==> config.mk <==
export PLATFORM = asap7
export DESIGN_NAME = hash_table_response_queue_flat
export DESIGN_NICKNAME = d
export VERILOG_FILES = /design/src/rtl/hash_table_response_queue_if.sv /design/src/rtl/hash_table_response_queue.sv /design/src/flat_wrapper.sv
export SDC_FILE = /design/constraint.sdc
export NUM_CORES = 1
export LEC_CHECK = 0
export BUFFER_PORTS_ARGS = -buffer_cell BUFx4_ASAP7_75t_R
export CAP_MARGIN = 10
export CORE_UTILIZATION = 45
export CORNER = BC
export DETAILED_ROUTE_END_ITERATION = 6
export GPL_TIMING_DRIVEN = 1
export PLACE_DENSITY = 0.62
export SYNTH_ARGS = -nofsm -noshare
export SYNTH_HDL_FRONTEND = slang
export SYNTH_SLANG_ARGS = --single-unit
==> constraint.sdc <==
# times in ps, capacitances in fF
create_clock -name clk -period 200 [get_ports clk]
set_clock_uncertainty 5 [all_clocks]
set_input_delay 30 -clock clk [delete_from_list [all_inputs] [get_ports clk]]
set_output_delay 30 -clock clk [all_outputs]
set_load 1 [all_outputs]
==> src/rtl/hash_table_response_queue_if.sv <==
// hash_table_response_queue_if: request tap, hash-table result and response port bundle
interface hash_table_response_queue_if #(
    parameter int KEY_WIDTH  = 2,
    parameter int DATA_WIDTH = 32,
    parameter int DEPTH      = 8
);
    logic                    req_valid;
    logic [1:0]              req_op;
    logic [KEY_WIDTH-1:0]    req_key;
    logic                    pipe_en;
    logic                    ht_valid;
    logic [DATA_WIDTH-1:0]   ht_read_data;
    logic                    ht_no_element_found;
    logic                    ht_key_already_present;
    logic                    ht_no_write_space;
    logic                    ht_no_deletion_target;
    logic                    rsp_valid;
    logic                    rsp_ready;
    logic [KEY_WIDTH-1:0]    rsp_key;
    logic [DATA_WIDTH-1:0]   rsp_data;
    logic [2:0]              rsp_status;
    logic [$clog2(DEPTH):0]  count;
    logic                    sync_err;

    modport master (
        output req_valid, req_op, req_key, ht_valid, ht_read_data, ht_no_element_found,
               ht_key_already_present, ht_no_write_space, ht_no_deletion_target, rsp_ready,
        input  pipe_en, rsp_valid, rsp_key, rsp_data, rsp_status, count, sync_err
    );
    modport slave (
        input  req_valid, req_op, req_key, ht_valid, ht_read_data, ht_no_element_found,
               ht_key_already_present, ht_no_write_space, ht_no_deletion_target, rsp_ready,
        output pipe_en, rsp_valid, rsp_key, rsp_data, rsp_status, count, sync_err
    );
endinterface

==> src/rtl/hash_table_response_queue.sv <==
// hash_table_response_queue: shadows hash-table requests, builds status-coded responses into a FWFT FIFO
module hash_table_response_queue #(
    parameter int KEY_WIDTH  = 2,
    parameter int DATA_WIDTH = 32,
    parameter int LATENCY    = 3,
    parameter int DEPTH      = 8
) (
    input logic clk,
    input logic reset,
    hash_table_response_queue_if.slave bus
);
    localparam int AW = $clog2(DEPTH);

    typedef struct packed {
        logic [KEY_WIDTH-1:0]  key;
        logic [DATA_WIDTH-1:0] data;
        logic [2:0]            status;
    } rsp_t;

    logic [LATENCY-1:0]   sh_valid;
    logic [1:0]           sh_op  [LATENCY];
    logic [KEY_WIDTH-1:0] sh_key [LATENCY];
    rsp_t                 mem [DEPTH];
    rsp_t                 new_rsp;
    rsp_t                 head;
    logic [AW-1:0]        wr_ptr;
    logic [AW-1:0]        rd_ptr;
    logic [AW:0]          count;
    logic                 sync_err;
    logic                 pipe_en;
    logic                 push;
    logic                 pop;
    logic                 rsp_valid;
    logic                 tail_valid;
    logic [1:0]           tail_op;

    // Enable depends only on registered count, so a push is always guaranteed a slot
    assign pipe_en    = count < (AW+1)'(DEPTH);
    assign tail_valid = sh_valid[LATENCY-1];
    assign tail_op    = sh_op[LATENCY-1];
    assign push       = pipe_en && tail_valid;
    assign rsp_valid  = count != '0;
    assign pop        = rsp_valid && bus.rsp_ready;
    assign head       = mem[rd_ptr];

    always_comb begin
        new_rsp.key    = sh_key[LATENCY-1];
        new_rsp.data   = (tail_op == 2'b01 && !bus.ht_no_element_found) ? bus.ht_read_data : '0;
        new_rsp.status = tail_op == 2'b01 ? (bus.ht_no_element_found ? 3'd1 : 3'd0) :
                         tail_op == 2'b10 ? (bus.ht_key_already_present ? 3'd3 :
                                             bus.ht_no_write_space ? 3'd4 : 3'd2) :
                                            (bus.ht_no_deletion_target ? 3'd6 : 3'd5);
    end

    always_ff @(posedge clk) begin
        if (reset) begin
            sh_valid <= '0;
        end else if (pipe_en) begin
            sh_valid[0] <= bus.req_valid && bus.req_op != 2'b00;
            sh_op[0]    <= bus.req_op;
            sh_key[0]   <= bus.req_key;
            for (int i = 1; i < LATENCY; i++) begin
                sh_valid[i] <= sh_valid[i-1];
                sh_op[i]    <= sh_op[i-1];
                sh_key[i]   <= sh_key[i-1];
            end
        end
    end

    always_ff @(posedge clk) begin
        if (push)
            mem[wr_ptr] <= new_rsp;
    end

    always_ff @(posedge clk) begin
        if (reset) begin
            wr_ptr   <= '0;
            rd_ptr   <= '0;
            count    <= '0;
            sync_err <= 1'b0;
        end else begin
            if (push)
                wr_ptr <= wr_ptr + AW'(1);
            if (pop)
                rd_ptr <= rd_ptr + AW'(1);
            count <= count + (AW+1)'(push) - (AW+1)'(pop);
            if (pipe_en && bus.ht_valid != tail_valid)
                sync_err <= 1'b1;
        end
    end

    assign bus.pipe_en    = pipe_en;
    assign bus.rsp_valid  = rsp_valid;
    assign bus.rsp_key    = rsp_valid ? head.key : '0;
    assign bus.rsp_data   = rsp_valid ? head.data : '0;
    assign bus.rsp_status = rsp_valid ? head.status : '0;
    assign bus.count      = count;
    assign bus.sync_err   = sync_err;
endmodule
==> src/flat_wrapper.sv <==
// flat-port wrapper written by rule: the top's interface ports become plain ports
module hash_table_response_queue_flat 
#(
    parameter int KEY_WIDTH  = 2,
    parameter int DATA_WIDTH = 32,
    parameter int LATENCY    = 3,
    parameter int DEPTH      = 8
)
  (clk, reset, bus_req_valid, bus_req_op, bus_req_key, bus_ht_valid, bus_ht_read_data, bus_ht_no_element_found, bus_ht_key_already_present, bus_ht_no_write_space, bus_ht_no_deletion_target, bus_rsp_ready, bus_pipe_en, bus_rsp_valid, bus_rsp_key, bus_rsp_data, bus_rsp_status, bus_count, bus_sync_err);
  hash_table_response_queue_if #(.KEY_WIDTH(KEY_WIDTH), .DATA_WIDTH(DATA_WIDTH), .DEPTH(DEPTH)) bus_i ();
  input logic clk;
  input logic reset;
  input wire logic [$bits(bus_i.req_valid)-1:0] bus_req_valid;
  input wire logic [$bits(bus_i.req_op)-1:0] bus_req_op;
  input wire logic [$bits(bus_i.req_key)-1:0] bus_req_key;
  input wire logic [$bits(bus_i.ht_valid)-1:0] bus_ht_valid;
  input wire logic [$bits(bus_i.ht_read_data)-1:0] bus_ht_read_data;
  input wire logic [$bits(bus_i.ht_no_element_found)-1:0] bus_ht_no_element_found;
  input wire logic [$bits(bus_i.ht_key_already_present)-1:0] bus_ht_key_already_present;
  input wire logic [$bits(bus_i.ht_no_write_space)-1:0] bus_ht_no_write_space;
  input wire logic [$bits(bus_i.ht_no_deletion_target)-1:0] bus_ht_no_deletion_target;
  input wire logic [$bits(bus_i.rsp_ready)-1:0] bus_rsp_ready;
  output wire logic [$bits(bus_i.pipe_en)-1:0] bus_pipe_en;
  output wire logic [$bits(bus_i.rsp_valid)-1:0] bus_rsp_valid;
  output wire logic [$bits(bus_i.rsp_key)-1:0] bus_rsp_key;
  output wire logic [$bits(bus_i.rsp_data)-1:0] bus_rsp_data;
  output wire logic [$bits(bus_i.rsp_status)-1:0] bus_rsp_status;
  output wire logic [$bits(bus_i.count)-1:0] bus_count;
  output wire logic [$bits(bus_i.sync_err)-1:0] bus_sync_err;
  assign bus_i.req_valid = bus_req_valid;
  assign bus_i.req_op = bus_req_op;
  assign bus_i.req_key = bus_req_key;
  assign bus_i.ht_valid = bus_ht_valid;
  assign bus_i.ht_read_data = bus_ht_read_data;
  assign bus_i.ht_no_element_found = bus_ht_no_element_found;
  assign bus_i.ht_key_already_present = bus_ht_key_already_present;
  assign bus_i.ht_no_write_space = bus_ht_no_write_space;
  assign bus_i.ht_no_deletion_target = bus_ht_no_deletion_target;
  assign bus_i.rsp_ready = bus_rsp_ready;
  assign bus_pipe_en = bus_i.pipe_en;
  assign bus_rsp_valid = bus_i.rsp_valid;
  assign bus_rsp_key = bus_i.rsp_key;
  assign bus_rsp_data = bus_i.rsp_data;
  assign bus_rsp_status = bus_i.rsp_status;
  assign bus_count = bus_i.count;
  assign bus_sync_err = bus_i.sync_err;
  hash_table_response_queue #(.KEY_WIDTH(KEY_WIDTH), .DATA_WIDTH(DATA_WIDTH), .LATENCY(LATENCY), .DEPTH(DEPTH)) u_core (.clk(clk), .reset(reset), .bus(bus_i));
endmodule
==> asap7_excerpts/config.mk <==
# From asap7/config.mk (excerpt)
# The design's config.mk overrides what is set with ?=.
export DONT_USE_CELLS          = *x1p*_ASAP7* *xp*_ASAP7*
export DONT_USE_CELLS          += SDF* ICG*
export MIN_ROUTING_LAYER       ?= M2
export MIN_CLK_ROUTING_LAYER   ?= M4
export MAX_ROUTING_LAYER       ?= M7
==> asap7_excerpts/tech.lef <==
# From asap7/lef/asap7_tech_1x_201209.lef (excerpt)
LAYER M2
  TYPE ROUTING ;
  DIRECTION HORIZONTAL ;
  WIDTH 0.018 ;
  PITCH 0.045 0.036 ;
END M2
LAYER M3
  TYPE ROUTING ;
  DIRECTION VERTICAL ;
  PITCH 0.036 ;
  WIDTH 0.018 ;
END M3
LAYER M4
  TYPE ROUTING ;
  DIRECTION HORIZONTAL ;
  PITCH 0.048 ;
  WIDTH 0.024 ;
END M4
LAYER M5
  TYPE ROUTING ;
  DIRECTION VERTICAL ;
  PITCH 0.048 ;
  WIDTH 0.024 ;
END M5
LAYER M6
  TYPE ROUTING ;
  DIRECTION HORIZONTAL ;
  PITCH 0.064 ;
  WIDTH 0.032 ;
END M6
LAYER M7
  TYPE ROUTING ;
  DIRECTION VERTICAL ;
  PITCH 0.064 ;
  WIDTH 0.032 ;
  TYPE ROUTING ;
  DIRECTION VERTICAL ;
END M7
# From asap7/lef/asap7sc7p5t_28_R_1x_220121a.lef (excerpt)
SITE asap7sc7p5t
  CLASS CORE ;
  SIZE 0.054 BY 0.270 ;
END asap7sc7p5t
==> asap7_excerpts/setRC.tcl <==
# From asap7/setRC.tcl (excerpt)
# kohm/um and fF/um, for estimates until the routed wires are extracted.
set_layer_rc -layer M2 -resistance 4.62311E-02 -capacitance 1.84542E-01
set_layer_rc -layer M3 -resistance 3.63251E-02 -capacitance 1.53955E-01
set_layer_rc -layer M4 -resistance 2.03083E-02 -capacitance 1.89434E-01
set_layer_rc -layer M5 -resistance 1.93005E-02 -capacitance 1.71593E-01
set_layer_rc -layer M6 -resistance 1.18619E-02 -capacitance 1.76146E-01
set_layer_rc -layer M7 -resistance 1.25311E-02 -capacitance 1.47030E-01
set_wire_rc -signal -resistance 3.23151E-02 -capacitance 1.73323E-01
set_wire_rc -clock -resistance 5.13971E-02 -capacitance 1.44549E-01
==> asap7_excerpts/cells.lib <==
/* An excerpt, not the whole library; the values are those that the flow read. Cells: for some kinds
   of gate, the type with the most total area after synthesis of the first run. Some cells of the
   worst setup path after synthesis of the first run are included. Some of that path's arcs have
   their delay table, in full. Where several tables fit an arc's edges, the slowest sets its delay;
   tables that set no delay on this path are left out. The other tables are samples, cut to their
   first index points. All files have the units and conditions of the first. Everything else is left
   out. */
/* asap7/lib/NLDM/asap7sc7p5t_AO_RVT_FF_nldm_211120.lib.gz */
library (asap7sc7p5t_AO_RVT_FF_nldm_211120) {
  delay_model : table_lookup;
  capacitive_load_unit (1,ff);
  leakage_power_unit : "1pW";
  time_unit : "1ps";
  voltage_unit : "1V";
  nom_temperature : 0;
  nom_voltage : 0.77;
  operating_conditions (PVT_0P77V_0C) {
    process : 1;
    temperature : 0;
    voltage : 0.77;
  }
  cell (AO21x1_ASAP7_75t_R) {
    area : 0.08748;
    leakage_power () {
      value : 82.0151;
    }
    pin (Y) {
      direction : output;
      function : "(A1 * A2) + (B)";
    }
    pin (A1) {
      direction : input;
      capacitance : 0.620008;
      rise_capacitance : 0.620008;
      fall_capacitance : 0.611597;
    }
    pin (A2) {
      direction : input;
      capacitance : 0.634173;
      rise_capacitance : 0.634173;
      fall_capacitance : 0.634001;
    }
    pin (B) {
      direction : input;
      capacitance : 0.634463;
      rise_capacitance : 0.626818;
      fall_capacitance : 0.634463;
    }
  }
}
/* asap7/lib/NLDM/asap7sc7p5t_SIMPLE_RVT_FF_nldm_211120.lib.gz */
library (asap7sc7p5t_SIMPLE_RVT_FF_nldm_250407) {
  lu_table_template (delay_template_7x7) {
    variable_1 : input_net_transition;
    variable_2 : total_output_net_capacitance;
  }
  cell (NOR2x1_ASAP7_75t_R) {
    area : 0.08748;
    cell_leakage_power : 45.8729;
    leakage_power () {
      value : 45.8729;
    }
    pin (Y) {
      direction : output;
      function : "(!A * !B)";
    }
    pin (A) {
      direction : input;
      capacitance : 1.08944;
      rise_capacitance : 1.05275;
      fall_capacitance : 1.08944;
    }
    pin (B) {
      direction : input;
      capacitance : 1.10419;
      rise_capacitance : 1.10419;
      fall_capacitance : 1.10223;
    }
  }
  cell (OR2x2_ASAP7_75t_R) {
    area : 0.08748;
    pin (Y) {
      direction : output;
      function : "(A) + (B)";
      timing () {
        related_pin : "A";
        timing_sense : positive_unate;
        timing_type : combinational;
        cell_fall (delay_template_7x7) {
          index_1 ("5, 10, 20, 40, 80, 160, 320");
          index_2 ("1.44, 2.88, 5.76, 11.52, 23.04, 46.08, 92.16");
          values ( \
            "16.6202, 19.0773, 23.1727, 30.3887, 44.0183, 70.8838, 124.417", \
            "17.8061, 20.2612, 24.362, 31.584, 45.2245, 72.0898, 125.627", \
            "20.041, 22.4971, 26.5933, 33.8285, 47.4623, 74.31, 127.844", \
            "23.4809, 26.0188, 30.2268, 37.5396, 51.2088, 78.0433, 131.603", \
            "28.4383, 31.1127, 35.4661, 42.9243, 56.6673, 83.543, 137.121", \
            "35.5634, 38.444, 43.0284, 50.6756, 64.5327, 91.4871, 145.055", \
            "45.8059, 49.0244, 54.0396, 62.037, 76.1454, 103.123, 156.634" \
          );
        }
      }
    }
    pin (A) {
      direction : input;
      capacitance : 0.574119;
      rise_capacitance : 0.561511;
      fall_capacitance : 0.574119;
    }
    pin (B) {
      direction : input;
      capacitance : 0.572042;
      rise_capacitance : 0.572042;
      fall_capacitance : 0.571471;
    }
  }
  cell (XNOR2x2_ASAP7_75t_R) {
    area : 0.16038;
    pin (Y) {
      direction : output;
      function : "(A * B) + (!A * !B)";
      timing () {
        related_pin : "B";
        timing_sense : negative_unate;
        timing_type : combinational;
        when : "!A";
        cell_fall (delay_template_7x7) {
          index_1 ("5, 10, 20, 40, 80, 160, 320");
          index_2 ("1.44, 2.88, 5.76, 11.52, 23.04, 46.08, 92.16");
          values ( \
            "24.56, 27.1547, 31.4057, 38.8004, 52.5193, 79.3931, 132.907", \
            "25.7601, 28.3497, 32.6001, 39.9901, 53.7281, 80.5736, 134.113", \
            "27.6704, 30.2613, 34.5213, 41.9206, 55.6373, 82.525, 136.033", \
            "30.3133, 32.8804, 37.1038, 44.4967, 58.2212, 85.0833, 138.608", \
            "34.0129, 36.5606, 40.8017, 48.1692, 61.8567, 88.7215, 142.259", \
            "38.8308, 41.4018, 45.6585, 53.0398, 66.7461, 93.5975, 147.034", \
            "44.7823, 47.3656, 51.6344, 59.0338, 72.7726, 99.6366, 153.142" \
          );
        }
      }
    }
    pin (A) {
      direction : input;
      capacitance : 1.08224;
      rise_capacitance : 1.07583;
      fall_capacitance : 1.08224;
    }
    pin (B) {
      direction : input;
      capacitance : 1.01434;
      rise_capacitance : 1.01434;
      fall_capacitance : 0.918217;
    }
  }
}
/* asap7/lib/NLDM/asap7sc7p5t_SEQ_RVT_FF_nldm_220123.lib */
library (asap7sc7p5t_SEQ_RVT_FF_nldm_220123) {
  lu_table_template (delay_template_7x7) {
    variable_1 : input_net_transition;
    variable_2 : total_output_net_capacitance;
  }
  power_lut_template (passive_power_template_7x1) {
    variable_1 : input_transition_time;
  }
  cell (DFFHQNx1_ASAP7_75t_R) {
    area : 0.2916;
    leakage_power () {
      value : 150.698;
    }
    pin (QN) {
      direction : output;
      function : "IQN";
      timing () {
        related_pin : "CLK";
        timing_sense : non_unate;
        timing_type : rising_edge;
        cell_fall (delay_template_7x7) {
          index_1 ("5, 10, 20, 40, 80, 160, 320");
          index_2 ("0.72, 1.44, 2.88, 5.76, 11.52, 23.04, 46.08");
          values ( \
            "32.221, 35.789, 41.5655, 50.4255, 65.2031, 92.4605, 145.878", \
            "33.746, 37.3171, 43.095, 51.954, 66.7169, 93.9906, 147.409", \
            "36.461, 40.0331, 45.8049, 54.6668, 69.46, 96.7046, 150.123", \
            "40.3932, 43.9543, 49.7248, 58.5865, 73.3693, 100.627, 154.045", \
            "45.564, 49.1282, 54.8955, 63.7651, 78.5317, 105.809, 159.231", \
            "52.3004, 55.8437, 61.6145, 70.4879, 85.2735, 112.537, 165.966", \
            "60.604, 64.1543, 69.9242, 78.7897, 93.5819, 120.861, 174.31" \
          );
        }
      }
    }
    pin (CLK) {
      direction : input;
      capacitance : 0.52201;
      rise_capacitance : 0.517449;
      fall_capacitance : 0.52201;
      internal_power () {
        when : "(!D * !QN)";
        fall_power (passive_power_template_7x1) {
          index_1 ("5, 10");
          values ( \
            "0.729938, 0.724046" \
          );
        }
      }
    }
    pin (D) {
      direction : input;
      capacitance : 0.62135;
      rise_capacitance : 0.62135;
      fall_capacitance : 0.619256;
    }
    ff (IQN,IQNN) {
      clocked_on : "CLK";
      next_state : "!D";
    }
  }
}
**Word-level counts from Yosys, hierarchy flattened**

Memory sizes are Yosys's and may differ from the RTL's. A register that Yosys moved wholly into a read port is not among the register bits.
Cells that the tools add are included.
Widths: inputs -> output; s select.

- Output and inout port bits: 44
- Register bits: 14
- ROM bits: 0
- Logic and storage cells: 41
- Memories kept: 3
- Bits in latches: 0
- Bits in writable memories: 308

- Reductions and logical operators: 8
- Mux-type cells: 17
- Order comparisons: 1
- Bitwise operators: 0
- $mul: 0
- Add/subtract/negate cells: 4
- Eq/ne operators: 3
- Shifts and indexed selects: 0
- Div/mod/pow operators: 0

Memory list:

| name | depth | width | read ports | clocked after Yosys merged registers in | wr ports | line | RTL |
|---|---|---|---|---|---|---|---|
| u_core.mem | 8 | 37 | 1 | 1 | 1 | hash_table_response_queue.sv:23 | `rsp_t mem [DEPTH];` |
| u_core.sh_key | 3 | 2 | 3 | 0 | 3 | hash_table_response_queue.sv:22 | `logic [KEY_WIDTH-1:0] sh_key [LATENCY];` |
| u_core.sh_op | 3 | 2 | 3 | 0 | 3 | hash_table_response_queue.sv:21 | `logic [1:0] sh_op [LATENCY];` |

Operator list:

| operator | number |
|---|---|
| $mux 32 | 2 |
| $mux 3 | 7 |
| $add 3x1->3 const B | 2 |
| $mux 1 | 6 |
| $logic_and 1x1->1 | 5 |
| $add 4x1->4 | 1 |
| $lt 4x4->1 const B | 1 |
| $mux 2 | 2 |
| $reduce_bool 4->1 | 1 |
| $sub 4x1->4 | 1 |
| $eq 2x1->1 const B | 1 |
| $eq 2x2->1 const B | 1 |
| $reduce_bool 2->1 | 1 |
| $logic_not 1->1 | 1 |
| $ne 1x1->1 | 1 |

**Logic depth before layout (Yosys ltp)**

Gate-level depths: netlist of the first run.

- Depth after elaboration: 4
- Gate-level depth with buffers: 9

**Worst setup path before layout of the first run**

Ideal clock, no wire load.

- Path kind: flip-flop to flip-flop
- Start: reg u_core.count[3] (netlist: u_core.bus.count[3])
- End: reg u_core.count[2] (netlist: u_core.bus.count[2])
- Arrival: 208.1 ps
- Path buffers: 1
- Library setup time: 15.0 ps
- Period minus slack after synthesis: 228.1 ps
- Stages on the path, launching flop included: 9
- Setup slack: -28.1 ps
- Cells stage by stage: DFFHQNx1 > BUFx6f > AND4x1 > OR2x2 > OR3x2 > FAx1 > XNOR2x2 > XNOR2x2 > AND2x2

- Word-level cells in the longest chain between the ends: 4
- Elaborated cells on any way between the ends: 6
- Those cells by class: 2 x add/sub; 1 x order compare; 3 x reduce/logical

Ends and longest elaborated chain:

| item | line | RTL |
|---|---|---|
| start, declared | hash_table_response_queue.sv:28 | `logic [AW:0] count;` |
| start signal, assigned | hash_table_response_queue.sv:86 | `count <= count + (AW+1)'(push) - (AW+1)'(pop);` |
| $lt 4x4->1 | hash_table_response_queue.sv:38 | `assign pipe_en = count < (AW+1)'(DEPTH);` |
| $logic_and 1x1->1 | hash_table_response_queue.sv:41 | `assign push = pipe_en && tail_valid;` |
| $add 4x1->4 | hash_table_response_queue.sv:86 |  |
| $sub 4x1->4 (*) | hash_table_response_queue.sv:86 |  |

Mark *: on every way between the ends. The rest lies on a longest branch, timed or not.
A chain may end at the register's enable or synchronous reset.

**The excerpt's cells in the synthesized netlist of the first run**

Cells by type:

| cell type | number | total area (um^2) |
|---|---|---|
| DFFHQNx1 | 325 | 94.770 |
| AO21x1 | 336 | 29.393 |
| NOR2x1 | 209 | 18.283 |
| XNOR2x2 | 4 | 0.642 |
| OR2x2 | 1 | 0.087 |
| other types (28) | 774 | 74.358 |
| all cells | 1649 | 217.534 |

**Slew, load and delay along the worst setup path after synthesis of the first run**

Ideal clock, no wire load.

- Path kind: flip-flop to flip-flop
- Launch clock arrival: 0.0 ps

Arcs:

| cell type | pins | edge in and out | slew at the input (ps) | output load (fF) | arc delay (ps) |
|---|---|---|---|---|---|
| DFFHQNx1 | CLK -> QN | rise -> fall | 0.0 | 2.33 | 37.8 |
| BUFx6f | A -> Y | fall -> fall | 21.9 | 7.65 | 19.4 |
| AND4x1 | A -> Y | fall -> fall | 10.3 | 4.25 | 20.7 |
| OR2x2 | A -> Y | fall -> fall | 23.2 | 2.02 | 21.6 |
| OR3x2 | C -> Y | fall -> fall | 9.7 | 2.84 | 28.1 |
| FAx1 | B -> CON | fall -> rise | 13.8 | 1.01 | 19.0 |
| XNOR2x2 | B -> Y | rise -> fall | 29.7 | 0.92 | 28.0 |
| XNOR2x2 | B -> Y | fall -> rise | 7.7 | 0.58 | 19.7 |
| AND2x2 | B -> Y | rise -> rise | 6.7 | 0.62 | 13.6 |

- Arrival: 208.1 ps
- Required time: 180.0 ps
- Setup slack: -28.1 ps

==> results of run 1 <==
==> power groups by stage <==
stage	combinational [mW]	clock (mW)	sequential, mW
2_1_floorplan	1.33	0	2.69
3_3_place_gp	1.78	0	2.70
3_5_place_dp	1.79	0	2.70
4_1_cts	1.89	1.95	2.61
5_1_grt	1.99	2.02	2.61
6_report	1.91	1.93	2.61
==> stage by stage <==
step	utilization	area, µm²	setup WS, ps	hold WS (ps)	TNS [ps]
floorplan	-	218	-20.1	20.3	-20.1
global placement	0.486	233	-16.9	32.7	-538
detailed placement	0.486	233	-17.5	32.9	-553
CTS	0.517	248	-90.6	0.0230	-3303
global route	0.521	250	-95.8	3.62	-3476
finish	0.521	250	-88.9	7.73	-3190
==> cells in the final DEF, fill, tap and decap left out, types with 16 or more instances in the layout <==
| cell type | n |
|---|---|
| AND3x1 | 46 |
| AO21x2 | 20 |
| BUFx2 | 83 |
| AND2x2 | 153 |
| OA211x2 | 79 |
| BUFx6f | 65 |
| BUFx4 | 85 |
| BUFx16f | 16 |
| BUFx3 | 63 |
| NAND2x1 | 105 |
| OA21x2 | 65 |
| NOR2x1 | 209 |
| AOI22x1 | 37 |
| OAI21x1 | 39 |
| AO21x1 | 336 |
| DFFHQNx1 | 322 |
| INVx1 | 50 |
==> path summary, 6_finish.rpt <==
| path | start | end | cells past startpoint |
|---|---|---|---|
| max | flip-flop | bus_rsp_data[11] | 7 |
| min | bus_ht_read_data[9] | u_core.mem[1][12] | 5 |
| max reg2reg | u_core.bus.count[0] | u_core.bus.count[2] | 8 |
| min reg2reg | u_core.sh_key[0][3] | u_core.sh_key[0][3] | 1 |
==> routing by layer <==
layer	share of wire	vias to the layer above	wire, µm
M7	0	-	0
M6	0	0	0
M5	0.020	0	89
M4	0.056	85	255
M3	0.49	498	2230
M2	0.43	8096	1960
M1	-	5937	-
==> sequential cells by signal, summed over array words and instances (netlist names), named ones only <==
name	count
u_core.sh_op	6
u_core.mem	296
u_core.sh_key	6
u_core.wr_ptr	3
u_core.sh_valid	3
u_core.bus.count	4
u_core.rd_ptr	3
u_core.bus.sync_err	1
==> kinds of logic after synthesis <==
kind of cell | after synthesis | synth area share
AOI/OAI and AO/OA | 583 | 0.267
and+or+nand+nor | 538 | 0.225
xor gates and xnor gates | 6 | 0.00442
adders and majority gates | 1 | 0.000938
DFF | 325 | 0.436
buffers and inverters | 196 | 0.0673
==> worst max-delay path, delay by kind of cell (launching register included) <==
kind	cells	cell delay (ps)
compound gates	2	49
buf+inv	4	73
flops	1	55
simple gates	1	6
==> layout make-up <==
class | instances | area (µm²)
Clock buffer | 26 | 7.10
Sequential cell | 325 | 94.8
Timing Repair Buffer | 304 | 31.3
Multi-Input combinational cell | 1128 | 108
Clock inverter | 6 | 0.831
Fill cell | 2480 | 230
Tap cell | 162 | 4.72
Inverter | 59 | 2.77
==> what timing repair did <==
item	CTS	global route
endpoints found under the setup margin	41	51
pin swaps	4	7
gates resized for setup	13	18
hold buffers	81	1
cloned	2	1
endpoints found under the hold margin	255	1
setup buffers	7	9
==> reports/metrics.yaml, run 1 <==
global_routing:
  grt_usage: 0.0928
  grt_use_m2: 0.226
  m3_usage: 0.196
  use_m4: 0.0121
  grt_pass1_vias: 13658
  grt_pass1_wl_um: 7060
  grt-busiest-layer: "M2"
  grt-ovfl-total: 0
  grt_max_degree: 37
drt:
  wl_per_cell_um: 2.25
  drtIter0Drc: 247
  ant_nets: 0
  dr.pass1.iters: 4
  routed_via_density: 7.27
  drc: 0
  wl_um: 4530
  dr_total_vias: 14616
sta:
  fmax_mhz: 3460
  period_share: 1.44
  hold_viol: 0
  finalMaxSlewViolations: 0
  final-setup-viol-count: 39
  final.min_clock_period_ps: 289
  rsz0062_at_grt: "yes"
  setup_ws_ps: -88.9
  worstMarginPinSlew_ps: 94.2
  maxSlewHeadroom: 0.706
final_layout:
  stdcell_count: 2010
  syn_to_final_growth_pct: 14.8
  drive_gt1_frac: 0.370
  nNetsFinal: 1883
  antenna_cells: 0
critical_path:
  critPathLaunchType: "flip-flop"
  path_common_cell: "BUFx6f"
  critPathSlowestCell: "DFFHQNx3"
  critPathRequiredTime_ps: 165
  r2r_slack_ps: -14
  critPathMaxStageDelay_ps: 55
  crit_chain: "BUFx6f > BUFx6f > BUFx6f > NAND2x1 > OA211x2 > OA211x2 > BUFx4"
  cp.arrival_ps: 254
  critPathKind: "reg2out"
  worst_setup_path_end_kind: "output pin"
  critical_path.max_fanout: 14
logic_synthesis:
  ys_warn_count: 3
  yosysTopAreaCell: "DFFHQNx1"
  syn_inst: 1649
  synth.top_cell.area_share: 0.436
  synth_ff_type: "DFFHQNx1"
  synth_area_um2: 218
  yosysSeqAreaShare: 0.436
  synth_nets: 1695
  avgSynthCellArea_um2: 0.132
  synth_cell_types: 33
  synth_commonest_cells: "AO21x1 (336), DFFHQNx1 (325), NOR2x1 (209), AND2x2 (153), NAND2x1 (105)"
  ys_ff_latch: 325
  async_flop_share: 0
  synth_area_leaders: "DFFHQNx1 (44%), AO21x1 (14%), NOR2x1 (8.4%), AND2x2 (6.2%), OA211x2 (4.2%)"
  synth_most_common_cell: "AO21x1"
run:
  maxCapViolCount: 0
power_and_ir_drop:
  vdd_drop_max_mv: 12.7
  combPwrFrac: 0.296
  p_seq_frac: 0.405
  total_power_mw: 6.44
  power.internal_mw: 4.68
  swShare: 0.274
  power_density_nw_per_um2: 25800
  clockPowerShare: 0.299
  leakagePower_nw: 186
  switchingPower_mw: 1.77
cts:
  clk_pin_slew_ps: 19
  clockBufferDepth: 3
  cts_tree: "done"
  root_buffer: "BUFx8"
  cts_made_buffers: 19
  clk_latency_ps: 66
  cts_sinks: 325
  h-tree-depth: 1
place:
  hpwlAfterDp_um: 2970
  gp_congestion: 0.554
  place_inst: 1878
  port_buffers: 88
outcome:
  violations: "setup timing"
  outcome: "finished, violations left"
floorplan:
  pin_count: 89
  dieArea_um2: 575
  die_w_um: 24.0
  num_rows: 81
  initial_core_util: 0.454
  core_um2: 479
  die_h_um: 24.0
min_path:
  hold_class: "in2reg"
No activity file was read; power rests on OpenSTA's default activity.
==> run 2: changes to the inputs <==
- RECOVER_POWER: unset -> 25
- SKIP_LAST_GASP: unset -> 1
==> reports/metrics.yaml, run 2 (synthesized netlist as in run 1, its figures left out) <==
drt:
  drtIter0Drc: 263  # was 247
  ant_nets: 0  # unchanged
  wl_m3_um: 2230  # about the same
  drc: 0  # unchanged
  wl_per_cell_um: 2.26  # was 2.25 µm
  dr_total_vias: 14652  # was 14,616
  wl_m2_um: 1960  # about the same
  wl_um: 4540  # was 4530 µm
  dr.pass1.iters: 4  # unchanged
  dr_wl_m4_um: 263  # was 255 µm
  routed_via_density: 7.29  # was 7.27
final_layout:
  drive_gt1_frac: 0.367  # was 0.370
  design_area_um2: 249  # was 250 µm²
  mostFrequentLayoutCells: "AO21x1 (336), DFFHQNx1 (322), NOR2x1 (209)"  # unchanged
  syn_to_final_growth_pct: 14.3  # was 14.8%
  largest_reg_flops: 296  # unchanged
  antenna_cells: 0  # unchanged
  top_regs: "u_core.mem x296, u_core.sh_key x6, u_core.sh_op x6"  # unchanged
  utilization: 0.519  # was 0.521
  layout_commonest_cell: "AO21x1"  # unchanged
  regMostFlops: "u_core.mem"  # unchanged
  nNetsFinal: 1883  # unchanged
floorplan:
  initial_core_util: 0.454  # unchanged
  num_rows: 81  # unchanged
  dieArea_um2: 575  # unchanged
  pin_count: 89  # unchanged
  die_w_um: 24.0  # unchanged
  core_um2: 479  # unchanged
  die_h_um: 24.0  # unchanged
run:
  maxCapViolCount: 0  # unchanged
min_path:
  hold_path_depth: 5  # unchanged
  hold_class: "in2reg"  # unchanged
sta:
  setup_ws_ps: -89.8  # was -88.9 ps
  hold_viol: 0  # unchanged
  maxSlewHeadroom: 0.721  # was 0.706
  finalSetupTns_ps: -3979  # was -3190 ps
  final-setup-viol-count: 181  # was 39
  finalMaxSlewViolations: 0  # unchanged
  fmax_mhz: 3450  # was 3460 MHz
  period_share: 1.45  # was 1.44
  final.min_clock_period_ps: 290  # was 289 ps
  worstMarginPinSlew_ps: 89.4  # was 94.2 ps
  rsz0062_at_grt: "yes"  # unchanged
power_and_ir_drop:
  power_density_nw_per_um2: 25900  # was 25,800 nW/µm²
  power.internal_mw: 4.66  # was 4.68 mW
  switchingPower_mw: 1.77  # about the same
  combPwrFrac: 0.294  # was 0.296
  clockPowerShare: 0.300  # was 0.299
  p_seq_frac: 0.406  # was 0.405
  vdd_drop_max_mv: 12.7  # about the same
  swShare: 0.275  # was 0.274
  total_power_mw: 6.43  # was 6.44 mW
  leakagePower_nw: 185  # was 186 nW
global_routing:
  grt-ovfl-total: 0  # unchanged
  grt_max_degree: 37  # unchanged
  grt_pass1_wl_um: 7060  # unchanged
  grt_usage: 0.0928  # unchanged
  grt_pass1_vias: 13658  # unchanged
place:
  hpwlAfterDp_um: 2970  # unchanged
  place_ws_ps: -17.5  # unchanged
  gp_congestion: 0.554  # unchanged
  port_buffers: 88  # unchanged
  place_area_um2: 233  # unchanged
critical_path:
  r2r_cells: 8  # unchanged
  critical_path.max_fanout: 14  # unchanged
  cp.arrival_ps: 255  # was 254 ps
  critPathRequiredTime_ps: 165  # about the same
  critPathLaunchType: "flip-flop"  # unchanged
  critPathKind: "reg2out"  # unchanged
  worst_setup_path_end_kind: "output pin"  # unchanged
outcome:
  violations: "setup timing"  # unchanged
  outcome: "finished, violations left"  # unchanged
cts:
  clk_pin_slew_ps: 19  # about the same
  cts_made_buffers: 19  # unchanged
  h-tree-depth: 1  # unchanged
  clk_latency_ps: 66  # about the same
  clockBufferDepth: 3  # unchanged
  cts_sinks: 325  # unchanged
  root_buffer: "BUFx8"  # unchanged
  cts_tree: "done"  # unchanged
## run 2: cell types whose count changed in the layout (fill, tap and decap cells not counted), moves of 3 or more
cell,before,now
BUFx2,83,92
BUFx3,63,58
BUFx6f,65,60
BUFx4,85,88
## run 2: cell type report
cell class,instances,area [µm²]
fillers,2482,231
clock inverters,6,0.831
multi-input cells,1128,108
inverters,59,2.73
flip-flops and latches,325,94.8
repair buffers,304,30.7
clock buffers,26,7.10
well taps,162,4.72
## run 2: worst max-delay path: stages, from the launching register on
cell and delay, ps:
DFFHQNx3 55, BUFx6f 19, BUFx6f 18, BUFx6f 17, NAND2x1 6, OA211x2 26
OA211x2 22, BUFx4 19
## run 2: final timing paths
kind                       start             endpoint  slack, ps
max                    flip-flop     bus_rsp_data[11]        -90
min          bus_ht_read_data[9]    u_core.mem[1][12]          8
max reg2reg  u_core.bus.count[1]  u_core.bus.count[2]        -14
min reg2reg  u_core.sh_key[0][3]  u_core.sh_key[0][3]         33
## run 2: power groups by stage
stage | Sequential, mW | Combinational (mW) | Clock, mW
3_5_place_dp | 2.70 | 1.79 | 0
5_1_grt | 2.61 | 1.97 | 2.02
4_1_cts | 2.61 | 1.89 | 1.95
3_3_place_gp | 2.70 | 1.78 | 0
2_1_floorplan | 2.69 | 1.33 | 0
6_report | 2.61 | 1.89 | 1.93
## run 2: timing repair
action                                  in CTS  in global routing
hold endpoints to repair                   255                  1
endpoints found under the setup margin      41                 51
gates resized for setup                     13                 10
setup buffers                                7                  9
gates cloned                                 2                  1
hold buffers                                81                  1
pin swaps                                    4                  6
## run 2: stage by stage
stage | cells | hold slack (ps)
after detailed placement | 1878 | 32.9
after global placement | 1878 | 32.7
after global routing | 2010 | 3.62
after CTS | 2000 | 0.0230
final | 2010 | 7.57
after floorplan | 1649 | 20.3
## run 2: metal layers
layer | vias up | track usage | share of wire
M1 | 5937 | - | -
M2 | 8122 | 0.226 | 0.43
M3 | 510 | 0.196 | 0.49
M4 | 83 | 0.0121 | 0.058
M5 | 0 | 0.0149 | 0.019
M6 | 0 | 0 | 0
M7 | - | 0 | 0
==> run 3: changes to the inputs <==
- ABC_AREA: unset -> 1
==> reports/metrics.yaml, run 3 <==
drt:
  dr.pass1.iters: 4  # unchanged
  routed_via_density: 7.52  # was 7.29
  dr_total_vias: 15721  # was 14,652
  wl_per_cell_um: 2.52  # was 2.26 µm
  wl_um: 5270  # was 4540 µm
  drtIter0Drc: 277  # was 263
  ant_nets: 0  # unchanged
  drc: 0  # unchanged
final_layout:
  top_regs: "u_core.mem x296, u_core.sh_key x6, u_core.sh_op x6"  # unchanged
  drive_gt1_frac: 0.368  # was 0.367
  regMostFlops: "u_core.mem"  # unchanged
  mostFrequentLayoutCells: "AO21x1 (405), DFFHQNx1 (321), NOR2x1 (268)"  # was AO21x1 (336), DFFHQNx1 (322), NOR2x1 (209)
  syn_to_final_growth_pct: 21.9  # was 14.3%
  layout_commonest_cell: "AO21x1"  # unchanged
  nNetsFinal: 1962  # was 1,883
  largest_reg_flops: 296  # unchanged
  antenna_cells: 0  # unchanged
logic_synthesis:
  synth_nets: 1737  # was 1,695
  async_flop_share: 0  # unchanged
  syn_inst: 1691  # was 1,649
  ys_warn_count: 3  # unchanged
  avgSynthCellArea_um2: 0.130  # was 0.132 µm²
  synth_cell_types: 25  # was 33
  synth.top_cell.area_share: 0.431  # was 0.436
  synth_most_common_cell: "AO21x1"  # unchanged
  synth_area_leaders: "DFFHQNx1 (43%), AO21x1 (16%), NOR2x1 (14%), OAI21x1 (4.6%), AND2x2 (4.5%)"  # was DFFHQNx1 (44%), AO21x1 (14%), NOR2x1 (8.4%), AND2x2 (6.2%), OA211x2 (4.2%)
  synth_commonest_cells: "AO21x1 (405), NOR2x1 (346), DFFHQNx1 (325), AND2x2 (113), OAI21x1 (87)"  # was AO21x1 (336), DFFHQNx1 (325), NOR2x1 (209), AND2x2 (153), NAND2x1 (105)
  synth_ff_type: "DFFHQNx1"  # unchanged
  yosysTopAreaCell: "DFFHQNx1"  # unchanged
  yosysSeqAreaShare: 0.431  # was 0.436
  ys_ff_latch: 325  # unchanged
  synth_area_um2: 220  # was 218 µm²
floorplan:
  die_h_um: 24.1  # was 24.0 µm
  pin_count: 89  # unchanged
  core_um2: 482  # was 479 µm²
  die_w_um: 24.1  # was 24.0 µm
  dieArea_um2: 581  # was 575 µm²
  num_rows: 81  # unchanged
  initial_core_util: 0.456  # was 0.454
cts:
  clk_pin_slew_ps: 16  # was 19 ps
  cts_tree: "done"  # unchanged
  clk_latency_ps: 69  # was 66 ps
  clockBufferDepth: 3  # unchanged
  cts_sinks: 325  # unchanged
  root_buffer: "BUFx8"  # unchanged
  cts_made_buffers: 19  # unchanged
  h-tree-depth: 1  # unchanged
sta:
  hold_viol: 0  # unchanged
  period_share: 1.45  # about the same
  final-setup-viol-count: 342  # was 181
  worstMarginPinSlew_ps: 78.2  # was 89.4 ps
  setup_ws_ps: -90.5  # was -89.8 ps
  final.min_clock_period_ps: 290  # about the same
  maxSlewHeadroom: 0.756  # was 0.721
  finalSetupTns_ps: -8583  # was -3979 ps
  finalMaxSlewViolations: 0  # unchanged
  rsz0062_at_grt: "yes"  # unchanged
  fmax_mhz: 3440  # was 3450 MHz
critical_path:
  critPathSlowestCell: "DFFHQNx3"  # unchanged
  critPathRequiredTime_ps: 165  # about the same
  critPathKind: "reg2out"  # unchanged
  path_common_cell: "AND2x2"  # was BUFx6f
  reg2reg_from: "u_core.bus.count[3]"  # was u_core.bus.count[1]
  worst_setup_path_end_kind: "output pin"  # unchanged
  critPathLaunchType: "flip-flop"  # unchanged
  crit_chain: "INVx4 > BUFx6f > AND2x2 > OA21x2 > AND2x2 > NOR2x1 > BUFx4"  # was BUFx6f > BUFx6f > BUFx6f > NAND2x1 > OA211x2 > OA211x2 > BUFx4
  cp.arrival_ps: 255  # about the same
  critical_path.max_fanout: 27  # was 14
  critPathMaxStageDelay_ps: 55  # about the same
outcome:
  violations: "setup timing"  # unchanged
  outcome: "finished, violations left"  # unchanged
global_routing:
  grt_max_degree: 41  # was 37
  grt_pass1_vias: 13552  # was 13,658
  grt-ovfl-total: 0  # unchanged
  grt_usage: 0.0922  # was 0.0928
  grt_pass1_wl_um: 7080  # was 7060 µm
power_and_ir_drop:
  total_power_mw: 6.80  # was 6.43 mW
  leakagePower_nw: 200  # was 185 nW
  power_density_nw_per_um2: 25400  # was 25,900 nW/µm²
  vdd_drop_max_mv: 14.3  # was 12.7 mV
min_path:
  worstHoldStart: "bus_ht_read_data[19]"  # was bus_ht_read_data[9]
  hold_class: "in2reg"  # unchanged
run:
  maxCapViolCount: 0  # unchanged
place:
  gp_congestion: 0.552  # was 0.554
  hpwlAfterDp_um: 2990  # was 2970 µm
  port_buffers: 88  # unchanged
## run 3: cell count changes in the layout (fill, tap and decap cells not counted), moves of 43 or more
cell / change
AND2x2: -43
AO21x1: +69
AO21x2: +51
AOI21x1: +53
BUFx2: -50
NAND2x1: -91
NOR2x1: +59
NOR2x2: +86
OA211x2: -78
OAI21x1: +48
## run 3: what timing repair did
item	in CTS	in global routing
pin swaps	4	13
cloned	2	47
resized for setup	26	199
setup buffers	14	48
hold buffers	29	2
hold endpoints to repair	39	7
setup endpoints to repair	45	351
## run 3: worst max-delay path, delay by kind of cell, from the launching register on
| kind | cells | cell delay [ps] |
|---|---|---|
| AO/OA/AOI/OAI | 1 | 16 |
| flip-flops | 1 | 55 |
| buffers and inverters | 3 | 55 |
| AND/OR/NAND/NOR | 3 | 46 |
## run 3: final timing paths
kind / depth (start not counted) / slack (ps) / end
worst min-delay path: 3 / 2 / u_core.mem[4][22]
worst max register to register: 11 / -32 / u_core.mem[6][20]
worst min register to register: 1 / 29 / u_core.sh_valid[1]
worst max-delay path: 7 / -90 / bus_rsp_data[6]
## run 3: logic make-up after synthesis
kind of cell	after synthesis	synth area share
AND/OR/NAND/NOR	523	0.211
adder cells (fa/ha/maj)	1	0.000928
flip-flops	325	0.431
XOR/XNOR	1	0.000729
AO/OA/AOI/OAI	682	0.300
buffers and inverters	159	0.0568
## run 3: power breakdown
group          total (mW)  internal [mW]  switching (mW)  leakage (nW)
clock network        1.93           1.02           0.908          7.46
logic                2.23           1.13            1.10           140
registers            2.64           2.57          0.0613          52.4
total                6.80           4.72            2.07           200
## run 3: cell type report
type | instances | area (µm²)
fill | 2389 | 214
multi-input combinational | 1209 | 118
sequential | 325 | 94.8
timing repair buffer | 331 | 41.6
clock buffer | 30 | 7.28
tap | 162 | 4.72
inverter | 30 | 1.43
clock inverter | 3 | 0.437
## run 3: metal layers
layer | track usage | vias to the layer above | wire, µm
M6 | 0 | 0 | 0
M5 | 0.0127 | 0 | 90
M3 | 0.187 | 774 | 2570
M4 | 0.0160 | 78 | 439
M1 | - | 6094 | -
M2 | 0.233 | 8775 | 2170
M7 | 0 | - | 0
## run 3: per-stage QoR
stage          instance area (µm²)  hold WS (ps)  cells  setup slack (ps)  utilization
2_1_floorplan                  220          28.7   1691             -3.59            -
3_3_place_gp                   235          29.4   1918             -10.5        0.489
3_5_place_dp                   235          30.5   1918             -11.5        0.489
4_1_cts                        248         0.291   1996             -84.3        0.515
5_1_grt                        268         0.443   2090             -97.7        0.556
6_report                       268          2.34   2090             -90.5        0.556
